File: src/rtl/pwr_steer_fifo.sv
// pwr_steer_fifo: per-channel operand steering into a DEPTH-entry FIFO with a
// registered head word and a saturating output-toggle counter for power studies.
module pwr_steer_fifo #(
   parameter int unsigned CH    = 17,
   parameter int unsigned W     = 1,
   parameter int unsigned DEPTH = 4,
   parameter int unsigned CNT_W = 16
) (
   input  logic                clk,
   input  logic                rst_n,
   input  logic                in_valid,
   output logic                in_ready,
   input  logic                sel_hi,
   input  logic [1:0]          mode,
   input  logic [CH*W-1:0]     data_a,
   input  logic [CH*W-1:0]     data_b,
   output logic                out_valid,
   input  logic                out_ready,
   output logic [CH*W-1:0]     out_data,
   input  logic                clr_cnt,
   output logic [CNT_W-1:0]    toggle_cnt,
   output logic                full,
   output logic                empty
);

   localparam int unsigned DW  = CH * W;
   localparam int unsigned AW  = (DEPTH > 1) ? $clog2(DEPTH) : 1;
   localparam int unsigned OW  = AW + 1;
   localparam int unsigned PCW = $clog2(DW + 1);
   localparam int unsigned SW  = ((CNT_W > PCW) ? CNT_W : PCW) + 1;
   localparam logic [CNT_W-1:0] CNT_MAX = '1;

   localparam logic [1:0] MODE_ZERO   = 2'b00;
   localparam logic [1:0] MODE_SELECT = 2'b01;
   localparam logic [1:0] MODE_MERGE  = 2'b10;

   typedef enum logic [1:0] {
      S_EMPTY   = 2'b00,
      S_PARTIAL = 2'b01,
      S_FULL    = 2'b10
   } state_t;

   state_t              r_state;
   state_t              w_state_nxt;

   logic [DW-1:0]       r_mem [DEPTH];
   logic [AW-1:0]       r_wr_ptr;
   logic [AW-1:0]       r_rd_ptr;
   logic [AW-1:0]       w_rd_nxt;
   logic [OW-1:0]       r_occ;
   logic [OW-1:0]       w_occ_nxt;
   logic [OW-1:0]       w_occ_after_pop;

   logic                r_in_ready;
   logic                r_out_valid;
   logic                r_full;
   logic                r_empty;
   logic [DW-1:0]       r_out_data;
   logic [DW-1:0]       w_head_nxt;
   logic [DW-1:0]       r_last_word;
   logic [DW-1:0]       r_last_pop;
   logic [CNT_W-1:0]    r_cnt;

   logic                w_push;
   logic                w_pop;
   logic [DW-1:0]       w_word;
   logic [DW-1:0]       w_diff;
   logic [PCW-1:0]      w_pc;
   logic [CNT_W-1:0]    w_base;
   logic [SW-1:0]       w_sum;
   logic                w_sat;

   assign in_ready   = r_in_ready;
   assign out_valid  = r_out_valid;
   assign full       = r_full;
   assign empty      = r_empty;
   assign out_data   = r_out_data;
   assign toggle_cnt = r_cnt;

   assign w_push = in_valid & r_in_ready;
   assign w_pop  = r_out_valid & out_ready;

   // Steering function; all modes are bitwise so each channel slice is independent
   always_comb begin
      w_word = '0;
      case (mode)
         MODE_ZERO:   w_word = '0;
         MODE_SELECT: w_word = sel_hi ? data_b : data_a;
         MODE_MERGE:  w_word = data_a | data_b;
         default:     w_word = r_last_word;
      endcase
   end

   // Occupancy and read-pointer lookahead for the next cycle
   always_comb begin
      w_occ_nxt       = r_occ;
      w_occ_after_pop = r_occ - OW'(w_pop);
      w_rd_nxt        = w_pop ? (r_rd_ptr + AW'(1)) : r_rd_ptr;
      case ({w_push, w_pop})
         2'b10:   w_occ_nxt = r_occ + OW'(1);
         2'b01:   w_occ_nxt = r_occ - OW'(1);
         default: w_occ_nxt = r_occ;
      endcase
   end

   // Next head word: bypass the pushed word into an empty-after-pop FIFO, else hold when empty
   always_comb begin
      w_head_nxt = r_out_data;
      if (w_occ_nxt != '0) begin
         if (w_push && (w_occ_after_pop == '0)) begin
            w_head_nxt = w_word;
         end else begin
            w_head_nxt = r_mem[w_rd_nxt];
         end
      end
   end

   // Occupancy state next-state logic
   always_comb begin
      w_state_nxt = r_state;
      case (r_state)
         S_EMPTY: begin
            if (w_push) begin
               w_state_nxt = S_PARTIAL;
            end
         end
         S_PARTIAL: begin
            if (w_occ_nxt == OW'(DEPTH)) begin
               w_state_nxt = S_FULL;
            end else if (w_occ_nxt == '0) begin
               w_state_nxt = S_EMPTY;
            end
         end
         S_FULL: begin
            if (w_pop) begin
               w_state_nxt = S_PARTIAL;
            end
         end
         default: w_state_nxt = S_EMPTY;
      endcase
   end

   // State register plus registered handshake/flag outputs decoded from next state
   always_ff @(posedge clk or negedge rst_n) begin
      if (!rst_n) begin
         r_state     <= S_EMPTY;
         r_full      <= 1'b0;
         r_empty     <= 1'b1;
         r_in_ready  <= 1'b1;
         r_out_valid <= 1'b0;
      end else begin
         r_state     <= w_state_nxt;
         r_full      <= (w_state_nxt == S_FULL);
         r_empty     <= (w_state_nxt == S_EMPTY);
         r_in_ready  <= (w_state_nxt != S_FULL);
         r_out_valid <= (w_state_nxt != S_EMPTY);
      end
   end

   // Storage array; contents are don't-care outside the occupied window
   always_ff @(posedge clk) begin
      if (w_push) begin
         r_mem[r_wr_ptr] <= w_word;
      end
   end

   // Pointers, occupancy, head register and last pushed word
   always_ff @(posedge clk or negedge rst_n) begin
      if (!rst_n) begin
         r_wr_ptr    <= '0;
         r_rd_ptr    <= '0;
         r_occ       <= '0;
         r_out_data  <= '0;
         r_last_word <= '0;
      end else begin
         r_rd_ptr   <= w_rd_nxt;
         r_occ      <= w_occ_nxt;
         r_out_data <= w_head_nxt;
         if (w_push) begin
            r_wr_ptr    <= r_wr_ptr + AW'(1);
            r_last_word <= w_word;
         end
      end
   end

   // Popcount of bit flips between this pop and the previous one
   always_comb begin
      w_diff = r_out_data ^ r_last_pop;
      w_pc   = '0;
      for (int unsigned i = 0; i < DW; i++) begin
         w_pc = w_pc + PCW'(w_diff[i]);
      end
   end

   // Saturating accumulate; a clear coinciding with a pop restarts from zero
   always_comb begin
      w_base = clr_cnt ? '0 : r_cnt;
      w_sum  = SW'(w_base) + SW'(w_pc);
      w_sat  = (w_sum > SW'(CNT_MAX));
   end

   // Toggle counter and last popped word
   always_ff @(posedge clk or negedge rst_n) begin
      if (!rst_n) begin
         r_cnt      <= '0;
         r_last_pop <= '0;
      end else begin
         if (w_pop) begin
            r_cnt      <= w_sat ? CNT_MAX : CNT_W'(w_sum);
            r_last_pop <= r_out_data;
         end else if (clr_cnt) begin
            r_cnt <= '0;
         end
      end
   end

endmodule
File: config.mk
export PLATFORM = asap7
export DESIGN_NAME = pwr_steer_fifo
export DESIGN_NICKNAME = d
export VERILOG_FILES = /design/src/rtl/pwr_steer_fifo.sv
export SDC_FILE = /design/constraint.sdc
export NUM_CORES = 1
export LEC_CHECK = 0
export BUFFER_PORTS_ARGS = -buffer_cell BUFx4_ASAP7_75t_R
export CAP_MARGIN = 0
export CORE_MARGIN = 0.75
export CORE_UTILIZATION = 35
export CORNER = TC
export DETAILED_ROUTE_END_ITERATION = 12
export PLACE_DENSITY_LB_ADDON = 0.25
export SYNTH_ARGS = -nofsm -noshare
export SYNTH_HDL_FRONTEND = slang
export SYNTH_SLANG_ARGS = --single-unit
File: constraint.sdc
# times in ps, capacitances in fF
create_clock -name clk -period 680 [get_ports clk]
set_clock_uncertainty 10 [all_clocks]
set_input_delay 170 -clock clk [delete_from_list [all_inputs] [get_ports clk]]
set_output_delay 170 -clock clk [all_outputs]
set_load 10 [all_outputs]
==> flow_metrics.tcl, run 1 <==
set metrics [dict create \
    avgSynthCellArea_um2 0.135 \
    cts_sinks 147 \
    coreArea_um2 340 \
    period_needed_ps 704 \
    cts.path.max_buffers 2 \
    worst_path_most_repeated_cell "FAx1" \
    via_count 7989 \
    rr_worst_depth 19 \
    port_buffers 78 \
    wl_m2_um 963 \
    syn_area_um2 121 \
    cp.required_ps 746 \
    critPathBufInv 5 \
    post-route-period-util_pct 103 \
    post-route-util_pct 41.6 \
    cp.arrival_ps 770 \
    path_depth 19 \
    drt_iter0_drc 220 \
    setup_tns_ps -192 \
    grt_max_degree 80 \
    die_h_um 20.1 \
    setup_violations 15 \
    synth_seq_area_share_pct 41.2 \
    regArea_um2 49.8 \
    maxCapViolations 0 \
    m3_length_um 1060 \
    synthArstFlopShare_pct 53.7 \
    htreeDepth 4 \
    cp_slowest_cell "DFFASRHQNx1" \
    drt_first_pass_iters 3 \
    crit_chain "XOR2x2 > FAx1 > INVx1 > FAx1 > INVx1 > FAx1 > INVx1 > FAx1 > INVx1 > FAx1 > OR2x2 > FAx1 > MAJx2 > MAJx2 > AO21x2 > BUFx6f > AO21x2 > OR3x1 > OA211x2" \
    cts_tree "done" \
    slew_viol_final 0 \
    gp_congestion 0.538 \
    clkLatencyLatePin_ps 87 \
    dp_hpwl_um 1520 \
    area_growth_syn_to_layout_pct 17.0 \
    fin_nets 1111 \
    antenna_cells 0 \
    crit_path_end_kind "flop" \
    chipWidth_um 20.1 \
    setup_ws_ps -23.6 \
    grt_overflow 0 \
    ios 79 \
    layout-drive-gt1-share_pct 35.8 \
    viasPerCell 6.63 \
    die-area_um2 403 \
    critPathKind "reg2reg" \
    synth_flop_cell "DFFASRHQNx1" \
    path_clk_slew_ps 19 \
    hold_depth 2 \
    crit_path_start_kind "flop" \
    netlist_instances 898 \
    yosys.cell_types.count 39 \
    fill_cells 1761 \
    worstHoldPathType "reg2reg" \
    first_global_vias 7502 \
    grt_setup_unrepaired "yes" \
    status "complete, but fails checks" \
    wirelength_um 2160 \
    slew_headroom_pct 31.9 \
    cts-hold-fix-buffers 0 \
    rows 68 \
    failed_checks "negative setup slack" \
    grt_usage_pct 6.75 \
    cp_slowest_stage_delay_ps 64 \
    multiInputGateArea_um2 63.8 \
    drc 0 \
    routedWlPerCell_um 1.80 \
    tightest_slew_ps 218 \
    crit_fanout 4 \
    ant_nets 0 \
    cts_made_buffers 17 \
    synth-seq-cells 147 \
    wl_m4_um 106 \
    grt_pass1_wl_um 3590 \
    crit_family "adder cells" \
    hold_viol_final 0 \
    root_buffer "BUFx4" \
    max_freq_mhz 1420 \
    synth_warnings 1 \
    initial_utilization_pct 35.5 \
]
[routing by layer]
layer / GRT usage [%] / part of all wire [%]
M2: 16.0 / 45
M3: 13.7 / 49
M4: 1.72 / 4.9
M5: 1.37 / 1.4
M6: 0 / 0
M7: 0 / 0
[logic make-up (layout without fill, tap and decap cells)]
kind of cell	count (synthesis)	count (layout)	share of synthesized area [%]
simple gates	286	286	21.0
compound gates	284	284	24.0
flops	147	147	41.2
buf+inv	125	218	6.02
xor+xnor	39	39	5.18
fa+ha+maj	16	16	2.52
other cells	1	79	0.0362
[final cells by class]
type                    count  share of cell area (%)
repair buffers            117                    8.09
clock inverters            13                    1.62
flip-flops and latches    147                    35.2
inverters                  69                    2.18
clock buffers              19                    2.52
tie cells                  79                    2.44
multi-input cells         625                    45.1
well taps                 136                    2.81
[cell usage in the layout (no fill, tap or decap), drive strengths merged, types with 34 or more instances in the layout]
| master | synthesis | final |
|---|---|---|
| INV | 69 | 78 |
| NOR2 | 86 | 86 |
| NAND2 | 59 | 59 |
| AND2 | 46 | 46 |
| DFFHQN | 68 | 68 |
| TIEHI | 1 | 79 |
| BUF | 56 | 136 |
| OA211 | 34 | 34 |
| OA21 | 50 | 50 |
| AO21 | 164 | 164 |
| DFFASRHQN | 79 | 79 |
| OR2 | 47 | 47 |
[worst paths after layout]
path	slack, ps	startpoint	to
worst min register to register	55	r_mem[3][0]	r_mem[3][0]
worst max register to register	-24	r_last_pop[3]	toggle_cnt[5]
worst min-delay path	55	r_mem[3][0]	r_mem[3][0]
min in group asynchronous	103	rst_n	toggle_cnt[15]
worst max-delay path	-24	r_last_pop[3]	toggle_cnt[5]
max in group asynchronous	456	rst_n	in_ready
[state kept, by name (all words and copies together), names as in the netlist]
register,cells
full,1
r_occ,3
empty,1
r_state,1
r_last_pop,17
out_data,17
toggle_cnt,16
out_valid,1
r_mem,68
r_rd_ptr,2
r_wr_ptr,2
r_last_word,17
in_ready,1
[worst reg2reg max path, delay by kind of cell, from the launching register on]
family	cells	stage delay (ps)
AOI/OAI and AO/OA	3	92
xor gates and xnor gates	1	36
adders and majority gates	8	332
buffers and inverters	5	98
DFF	1	64
and+or+nand+nor	2	64
[cells in the mapped netlist, drive strengths merged, types with 22 or more instances]
cell type	count	area [µm²]
NAND2	59	5.16
OA211	34	3.97
OA21	50	5.10
AND2	46	4.08
DFFASRHQN	79	29.9
BUF	56	4.20
AND3	29	2.54
AO21	164	14.4
INV	69	3.08
XOR2	22	3.53
OR2	47	4.11
NOR2	86	7.58
DFFHQN	68	19.8
[through the flow]
stage	hold slack (ps)	cells	cell area, µm²	worst slack (ps)
after floorplan	53.4	976	124	-46.5
after global placement	54.9	1165	135	-51.2
after detailed placement	54.5	1165	135	-59.9
after CTS	55.0	1202	141	-33.2
after global routing	56.4	1205	141	-63.3
final	55.0	1205	141	-23.6
[what timing repair did]
| action | in CTS | in global routing |
|---|---|---|
| gates resized for setup | 2 | 1 |
| setup buffers | 5 | 3 |
| setup endpoints to repair | 16 | 16 |
| pin swaps | 12 | 4 |
Power of run 1 is left out: the tool's default activity adds up to more than one toggle a clock period on the data nets, which glitch-free logic cannot reach.
==> run 2: changes to the inputs <==
==> constraint.sdc (replaced) <==
# times in ps, capacitances in fF
create_clock -name clk -period 600 [get_ports clk]
set_clock_uncertainty 10 [all_clocks]
set_input_delay 150 -clock clk [delete_from_list [all_inputs] [get_ports clk]]
set_output_delay 150 -clock clk [all_outputs]
set_load 10 [all_outputs]
==> run 2 against run 1 <==
Die area unchanged. The run still ends with negative setup slack unresolved. Worst setup slack worse by 83 ps. Utilization up 0.26 points. First-iteration DRC count down 5.9%. Wire length up 3.2%. Count of clock-buffer cells in the layout unchanged. Cell count up 0.41%. Critical path type unchanged. Sequential share of layout area down 0.22 points. Non-clock buffer count up 5. Final area up 0.62%. Critical endpoint unchanged. Sequential cell count unchanged. Fmax down 0.46%.
==> flow_metrics.tcl, run 2 (synthesis gave the netlist of run 1 again) <==
set metrics [dict create \
    status "complete, but fails checks" \
    failed_checks "negative setup slack" \
    viasPerCell 6.68 \
    slew_headroom_pct 26.3 \
    htreeDepth 4 \
    antenna_cells 0 \
    slew_viol_final 0 \
    layout-drive-gt1-share_pct 36.1 \
    first_global_vias 7437 \
    grt_setup_unrepaired "yes" \
    critPathKind "reg2reg" \
    setup_violations 16 \
    max_freq_mhz 1410 \
    clkLatencyLatePin_ps 86 \
    setup_ws_ps -107 \
    worstHoldPathType "reg2reg" \
    hold_viol_final 0 \
    root_buffer "BUFx4" \
    largest_reg_flops 68 \
    drt_first_pass_iters 4 \
    routedWlPerCell_um 1.85 \
    cts_tree "done" \
    tightest_slew_ps 236 \
    path_clk_slew_ps 17 \
    fin_nets 1116 \
    crit_fanout 4 \
    crit_path_end_kind "flop" \
    grt_usage_pct 6.88 \
    rows 68 \
    grt_pass1_wl_um 3660 \
    cp.arrival_ps 774 \
    via_count 8086 \
    crit_path_start_kind "flop" \
    cts.path.max_buffers 2 \
    wirelength_um 2230 \
    coreArea_um2 340 \
    grt_overflow 0 \
    final_common_cell "AO21x1" \
    final_cell_mix "AO21x1, NOR2x1, BUFx4, DFFASRHQNx1, TIEHIx1" \
    initial_utilization_pct 35.5 \
    die_h_um 20.1 \
    cts_sinks 147 \
    dp_hpwl_um 1550 \
    port_buffers 78 \
    die-area_um2 403 \
    drt_iter0_drc 207 \
    top_register "r_mem" \
    grt_max_degree 80 \
    maxCapViolations 0 \
    area_growth_syn_to_layout_pct 17.7 \
    post-route-period-util_pct 118 \
    holdWs_ps 54.8 \
    gp_congestion 0.535 \
    drc 0 \
    chipWidth_um 20.1 \
    cts_made_buffers 17 \
    cts-hold-fix-buffers 0 \
    cp.required_ps 667 \
    ant_nets 0 \
    period_needed_ps 707 \
    fill_cells 1731 \
    ios 79 \
]
## run 2: timing repair
item | 4_1_cts | 5_1_grt
resized for setup | 2 | 0
gates cloned | 0 | 0
setup buffers | 3 | 2
pin swaps | 14 | 1
setup endpoints to repair | 16 | 16
## run 2: cell type report
class | count | area [µm²] | share of cell area [%]
flip-flops and latches | 147 | 49.8 | 35.0
clock inverters | 13 | 2.42 | 1.70
tie cells | 79 | 3.46 | 2.43
well taps | 136 | 3.97 | 2.79
clock buffers | 19 | 3.92 | 2.76
multi-input cells | 625 | 63.8 | 44.9
inverters | 69 | 3.08 | 2.16
repair buffers | 122 | 11.8 | 8.30
## run 2: stage by stage
stage / area [µm²] / setup TNS, ps / worst slack (ps) / instances / utilization (%)
2_1_floorplan: 124 / -1654 / -126 / 976 / -
3_3_place_gp: 135 / -1658 / -116 / 1173 / 39.8
3_5_place_dp: 135 / -1832 / -127 / 1173 / 39.8
4_1_cts: 142 / -1673 / -112 / 1208 / 41.8
5_1_grt: 142 / -2079 / -137 / 1210 / 41.8
6_report: 142 / -1580 / -107 / 1210 / 41.8
## run 2: critical path, cell delays in order, from the launching register on
cell,delay (ps)
DFFASRHQNx1,64
XOR2x2,36
FAx1,53
INVx1,21
FAx1,44
INVx1,20
FAx1,42
INVx1,20
FAx1,53
INVx1,19
FAx1,58
OR2x2,34
FAx1,22
MAJx2,34
MAJx2,28
AO21x2,29
BUFx3,21
AO21x2,26
OR3x1,29
OA211x2,34
## run 2: path summary, 6_finish.rpt
path / to / startpoint / slack (ps) / depth (start not counted)
worst max-delay path: toggle_cnt[5] / out_data[1] / -107 / 19
worst min-delay path: r_mem[3][10] / r_mem[3][10] / 55 / 2
worst max register to register: toggle_cnt[5] / out_data[1] / -107 / 19
worst min register to register: r_mem[3][10] / r_mem[3][10] / 55 / 2
max in group asynchronous: in_ready / rst_n / 406 / 1
min in group asynchronous: toggle_cnt[14] / rst_n / 79 / 1
## run 2: per-layer routing
| layer | GRT usage (%) | up-vias | wire, µm |
|---|---|---|---|
| M1 | - | 3214 | - |
| M2 | 17.0 | 4544 | 1010 |
| M3 | 13.5 | 286 | 1080 |
| M4 | 1.60 | 42 | 108 |
| M5 | 1.44 | 0 | 33 |
| M6 | 0 | 0 | 0 |
| M7 | 0 | - | 0 |
Power of run 2 is left out for the same reason.
==> run 3: changes to the inputs <==
--- a/config.mk
+++ b/config.mk
@@ -5,6 +5,7 @@
 export SDC_FILE = /design/constraint.sdc
 export NUM_CORES = 1
 export LEC_CHECK = 0
+export ABC_AREA = 1
 export BUFFER_PORTS_ARGS = -buffer_cell BUFx4_ASAP7_75t_R
 export CAP_MARGIN = 0
 export CORE_MARGIN = 0.75
@@ -15,3 +16,4 @@
 export SYNTH_ARGS = -nofsm -noshare
 export SYNTH_HDL_FRONTEND = slang
 export SYNTH_SLANG_ARGS = --single-unit
+export TNS_END_PERCENT = 30
==> run 3 against run 2 <==
The flow still finishes with violations (negative setup slack). Worst hold slack improved by 0.67 ps. Sequential share of layout area decreased by 1.4 points. Critical endpoint is now toggle_cnt[14]. Final area increased by 4.2%. Die area increased by 2.0%. Register-to-register slack improved by 9 ps. Synthesized cell count increased by 3.1%. Via count increased by 2.0%. First-iteration DRC count decreased by 27%. Wire length increased by 4.8%. Global-route usage increased by 0.29 points. Cell count increased by 5.8%.
==> flow_metrics.tcl, run 3 <==
set metrics [dict create \
    gp_congestion 0.538 \
    rows 69 \
    fin_nets 1184 \
    via_count 8247 \
    maxCapViolations 0 \
    cts_sinks 147 \
    grt_max_degree 80 \
    initial_utilization_pct 35.4 \
    routedWlPerCell_um 1.83 \
    drt_iter0_drc 152 \
    coreArea_um2 349 \
    cp.required_ps 653 \
    critPathBufInv 6 \
    failed_checks "negative setup slack" \
    cts_tree "done" \
    clkLatencyLatePin_ps 87 \
    top_register "r_mem" \
    chipWidth_um 20.3 \
    layout-drive-gt1-share_pct 34.2 \
    drc 0 \
    critPathKind "reg2reg" \
    status "complete, but fails checks" \
    first_global_vias 7628 \
    grt_setup_unrepaired "yes" \
    crit_family "adder cells" \
    yosys.cell_types.count 37 \
    die-area_um2 411 \
    synth-seq-cells 147 \
    path_clk_slew_ps 17 \
    post-route-period-util_pct 116 \
    synth_warnings 1 \
    antenna_cells 0 \
    drt_first_pass_iters 4 \
    avgSynthCellArea_um2 0.133 \
    synth_top_area_share_pct 24.3 \
    ant_nets 0 \
    multiInputGateArea_um2 64.2 \
    wirelength_um 2340 \
    post_dp_cell_area_um2 141 \
    grt_usage_pct 7.17 \
    regArea_um2 49.8 \
    yosys-top-cells-count "AO21x1, OA21x2, INVx1" \
    port_buffers 78 \
    synth_area_leader_cell "DFFASRHQNx1" \
    cts.path.max_buffers 2 \
    period_needed_ps 697 \
    htreeDepth 4 \
    area_growth_syn_to_layout_pct 20.0 \
    ios 79 \
    max_freq_mhz 1430 \
    hold_viol_final 0 \
    syn_area_um2 123 \
    final_common_cell "AO21x1" \
    grt_overflow 0 \
    synth_flop_cell "DFFASRHQNx1" \
    synth.area.top_cells "DFFASRHQNx1, DFFHQNx1, OA21x2" \
    fill_cells 1776 \
    netlist_instances 926 \
    final_cell_mix "AO21x1, OA21x2, INVx1" \
    slew_headroom_pct 25.3 \
    crit_fanout 3 \
    tightest_slew_ps 239 \
    cp_slowest_stage_delay_ps 69 \
    setup_ws_ps -97.4 \
    worst_path_most_repeated_cell "FAx1" \
    yosysMostFrequentCell "AO21x1" \
    crit_path_start_kind "flop" \
    cp_slowest_cell "FAx1" \
    setup_violations 16 \
    synthArstFlopShare_pct 53.7 \
    stdcell_area_um2 148 \
    worstHoldPathType "reg2reg" \
    crit_chain "XOR2x2 > FAx1 > INVx1 > FAx1 > INVx1 > FAx1 > INVx1 > FAx1 > INVx1 > FAx1 > INVx1 > NAND2x1 > FAx1 > AO21x1 > AOI21x1 > OAI21x1 > BUFx3 > NAND2x2 > OR3x1 > NAND3x2" \
    viasPerCell 6.44 \
    crit_path_end_kind "flop" \
    largest_reg_flops 68 \
    root_buffer "BUFx4" \
    cts-hold-fix-buffers 0 \
    grt_pass1_wl_um 3810 \
    dp_hpwl_um 1710 \
    slew_viol_final 0 \
    synth_seq_area_share_pct 40.3 \
    die_h_um 20.3 \
    cp.arrival_ps 750 \
    cts_made_buffers 17 \
]
-- run 3: metal layers --
| metal | track usage [%] | vias to the layer above | wire length [µm] |
|---|---|---|---|
| M5 | 1.29 | 0 | 31 |
| M7 | 0 | - | 0 |
| M6 | 0 | 0 | 0 |
| M4 | 1.65 | 34 | 136 |
| M3 | 13.8 | 303 | 1110 |
| M1 | - | 3307 | - |
| M2 | 18.3 | 4603 | 1070 |
-- run 3: logic make-up (layout without fill, tap and decap cells) --
logic type,after synthesis,after routing,synth area share [%]
buffers and inverters,170,308,7.73
flip-flops,147,147,40.3
AND/OR/NAND/NOR,215,215,16.7
XOR/XNOR,40,40,5.22
AO/OA/AOI/OAI,340,340,27.8
adder cells (fa/ha/maj),13,13,2.15
other,1,79,0.0354
-- run 3: worst reg2reg max path, delay by kind of cell (launching register included) --
family                   cells  stage delay [ps]
AND/OR/NAND/NOR              4               80
flip-flops                   1               64
AO/OA/AOI/OAI                3               77
XOR/XNOR                     1               36
buffers and inverters        6              128
adder cells (fa/ha/maj)      6              280
-- run 3: stage by stage --
step / TNS, ps / util, % / setup slack [ps] / std cells / hold slack (ps)
after floorplan: -1528 / - / -103 / 1004 / 51.7
after global placement: -1256 / 40.5 / -95.8 / 1240 / 55.1
after detailed placement: -1379 / 40.5 / -105 / 1240 / 55.2
after CTS: -1227 / 42.4 / -92.0 / 1277 / 55.8
after global routing: -2033 / 42.5 / -142 / 1280 / 56.7
final: -1316 / 42.5 / -97.4 / 1280 / 55.4
-- run 3: layout make-up --
type / count / area share [%]
multi-input cells: 608 / 43.3
flip-flops and latches: 147 / 33.6
repair buffers: 159 / 10.4
inverters: 117 / 3.58
clock buffers: 22 / 2.94
well taps: 138 / 2.71
tie cells: 79 / 2.33
clock inverters: 10 / 1.14
-- run 3: worst paths after layout --
| check | start | to | slack [ps] | cells after the start |
|---|---|---|---|---|
| worst min register to register | r_mem[3][7] | r_mem[3][7] | 55 | 2 |
| max in group asynchronous | rst_n | empty | 393 | 1 |
| worst max-delay path | out_data[15] | toggle_cnt[14] | -97 | 20 |
| worst max register to register | out_data[15] | toggle_cnt[14] | -97 | 20 |
| worst min-delay path | r_mem[3][7] | r_mem[3][7] | 55 | 2 |
| min in group asynchronous | rst_n | r_last_word[11] | 80 | 1 |
-- run 3: what timing repair did --
action	CTS	global route
setup buffers	5	3
pin swaps	11	5
endpoints found under the hold margin	0	0
setup endpoints to repair	16	16
gates resized for setup	2	0
Power of run 3 is left out for the same reason.
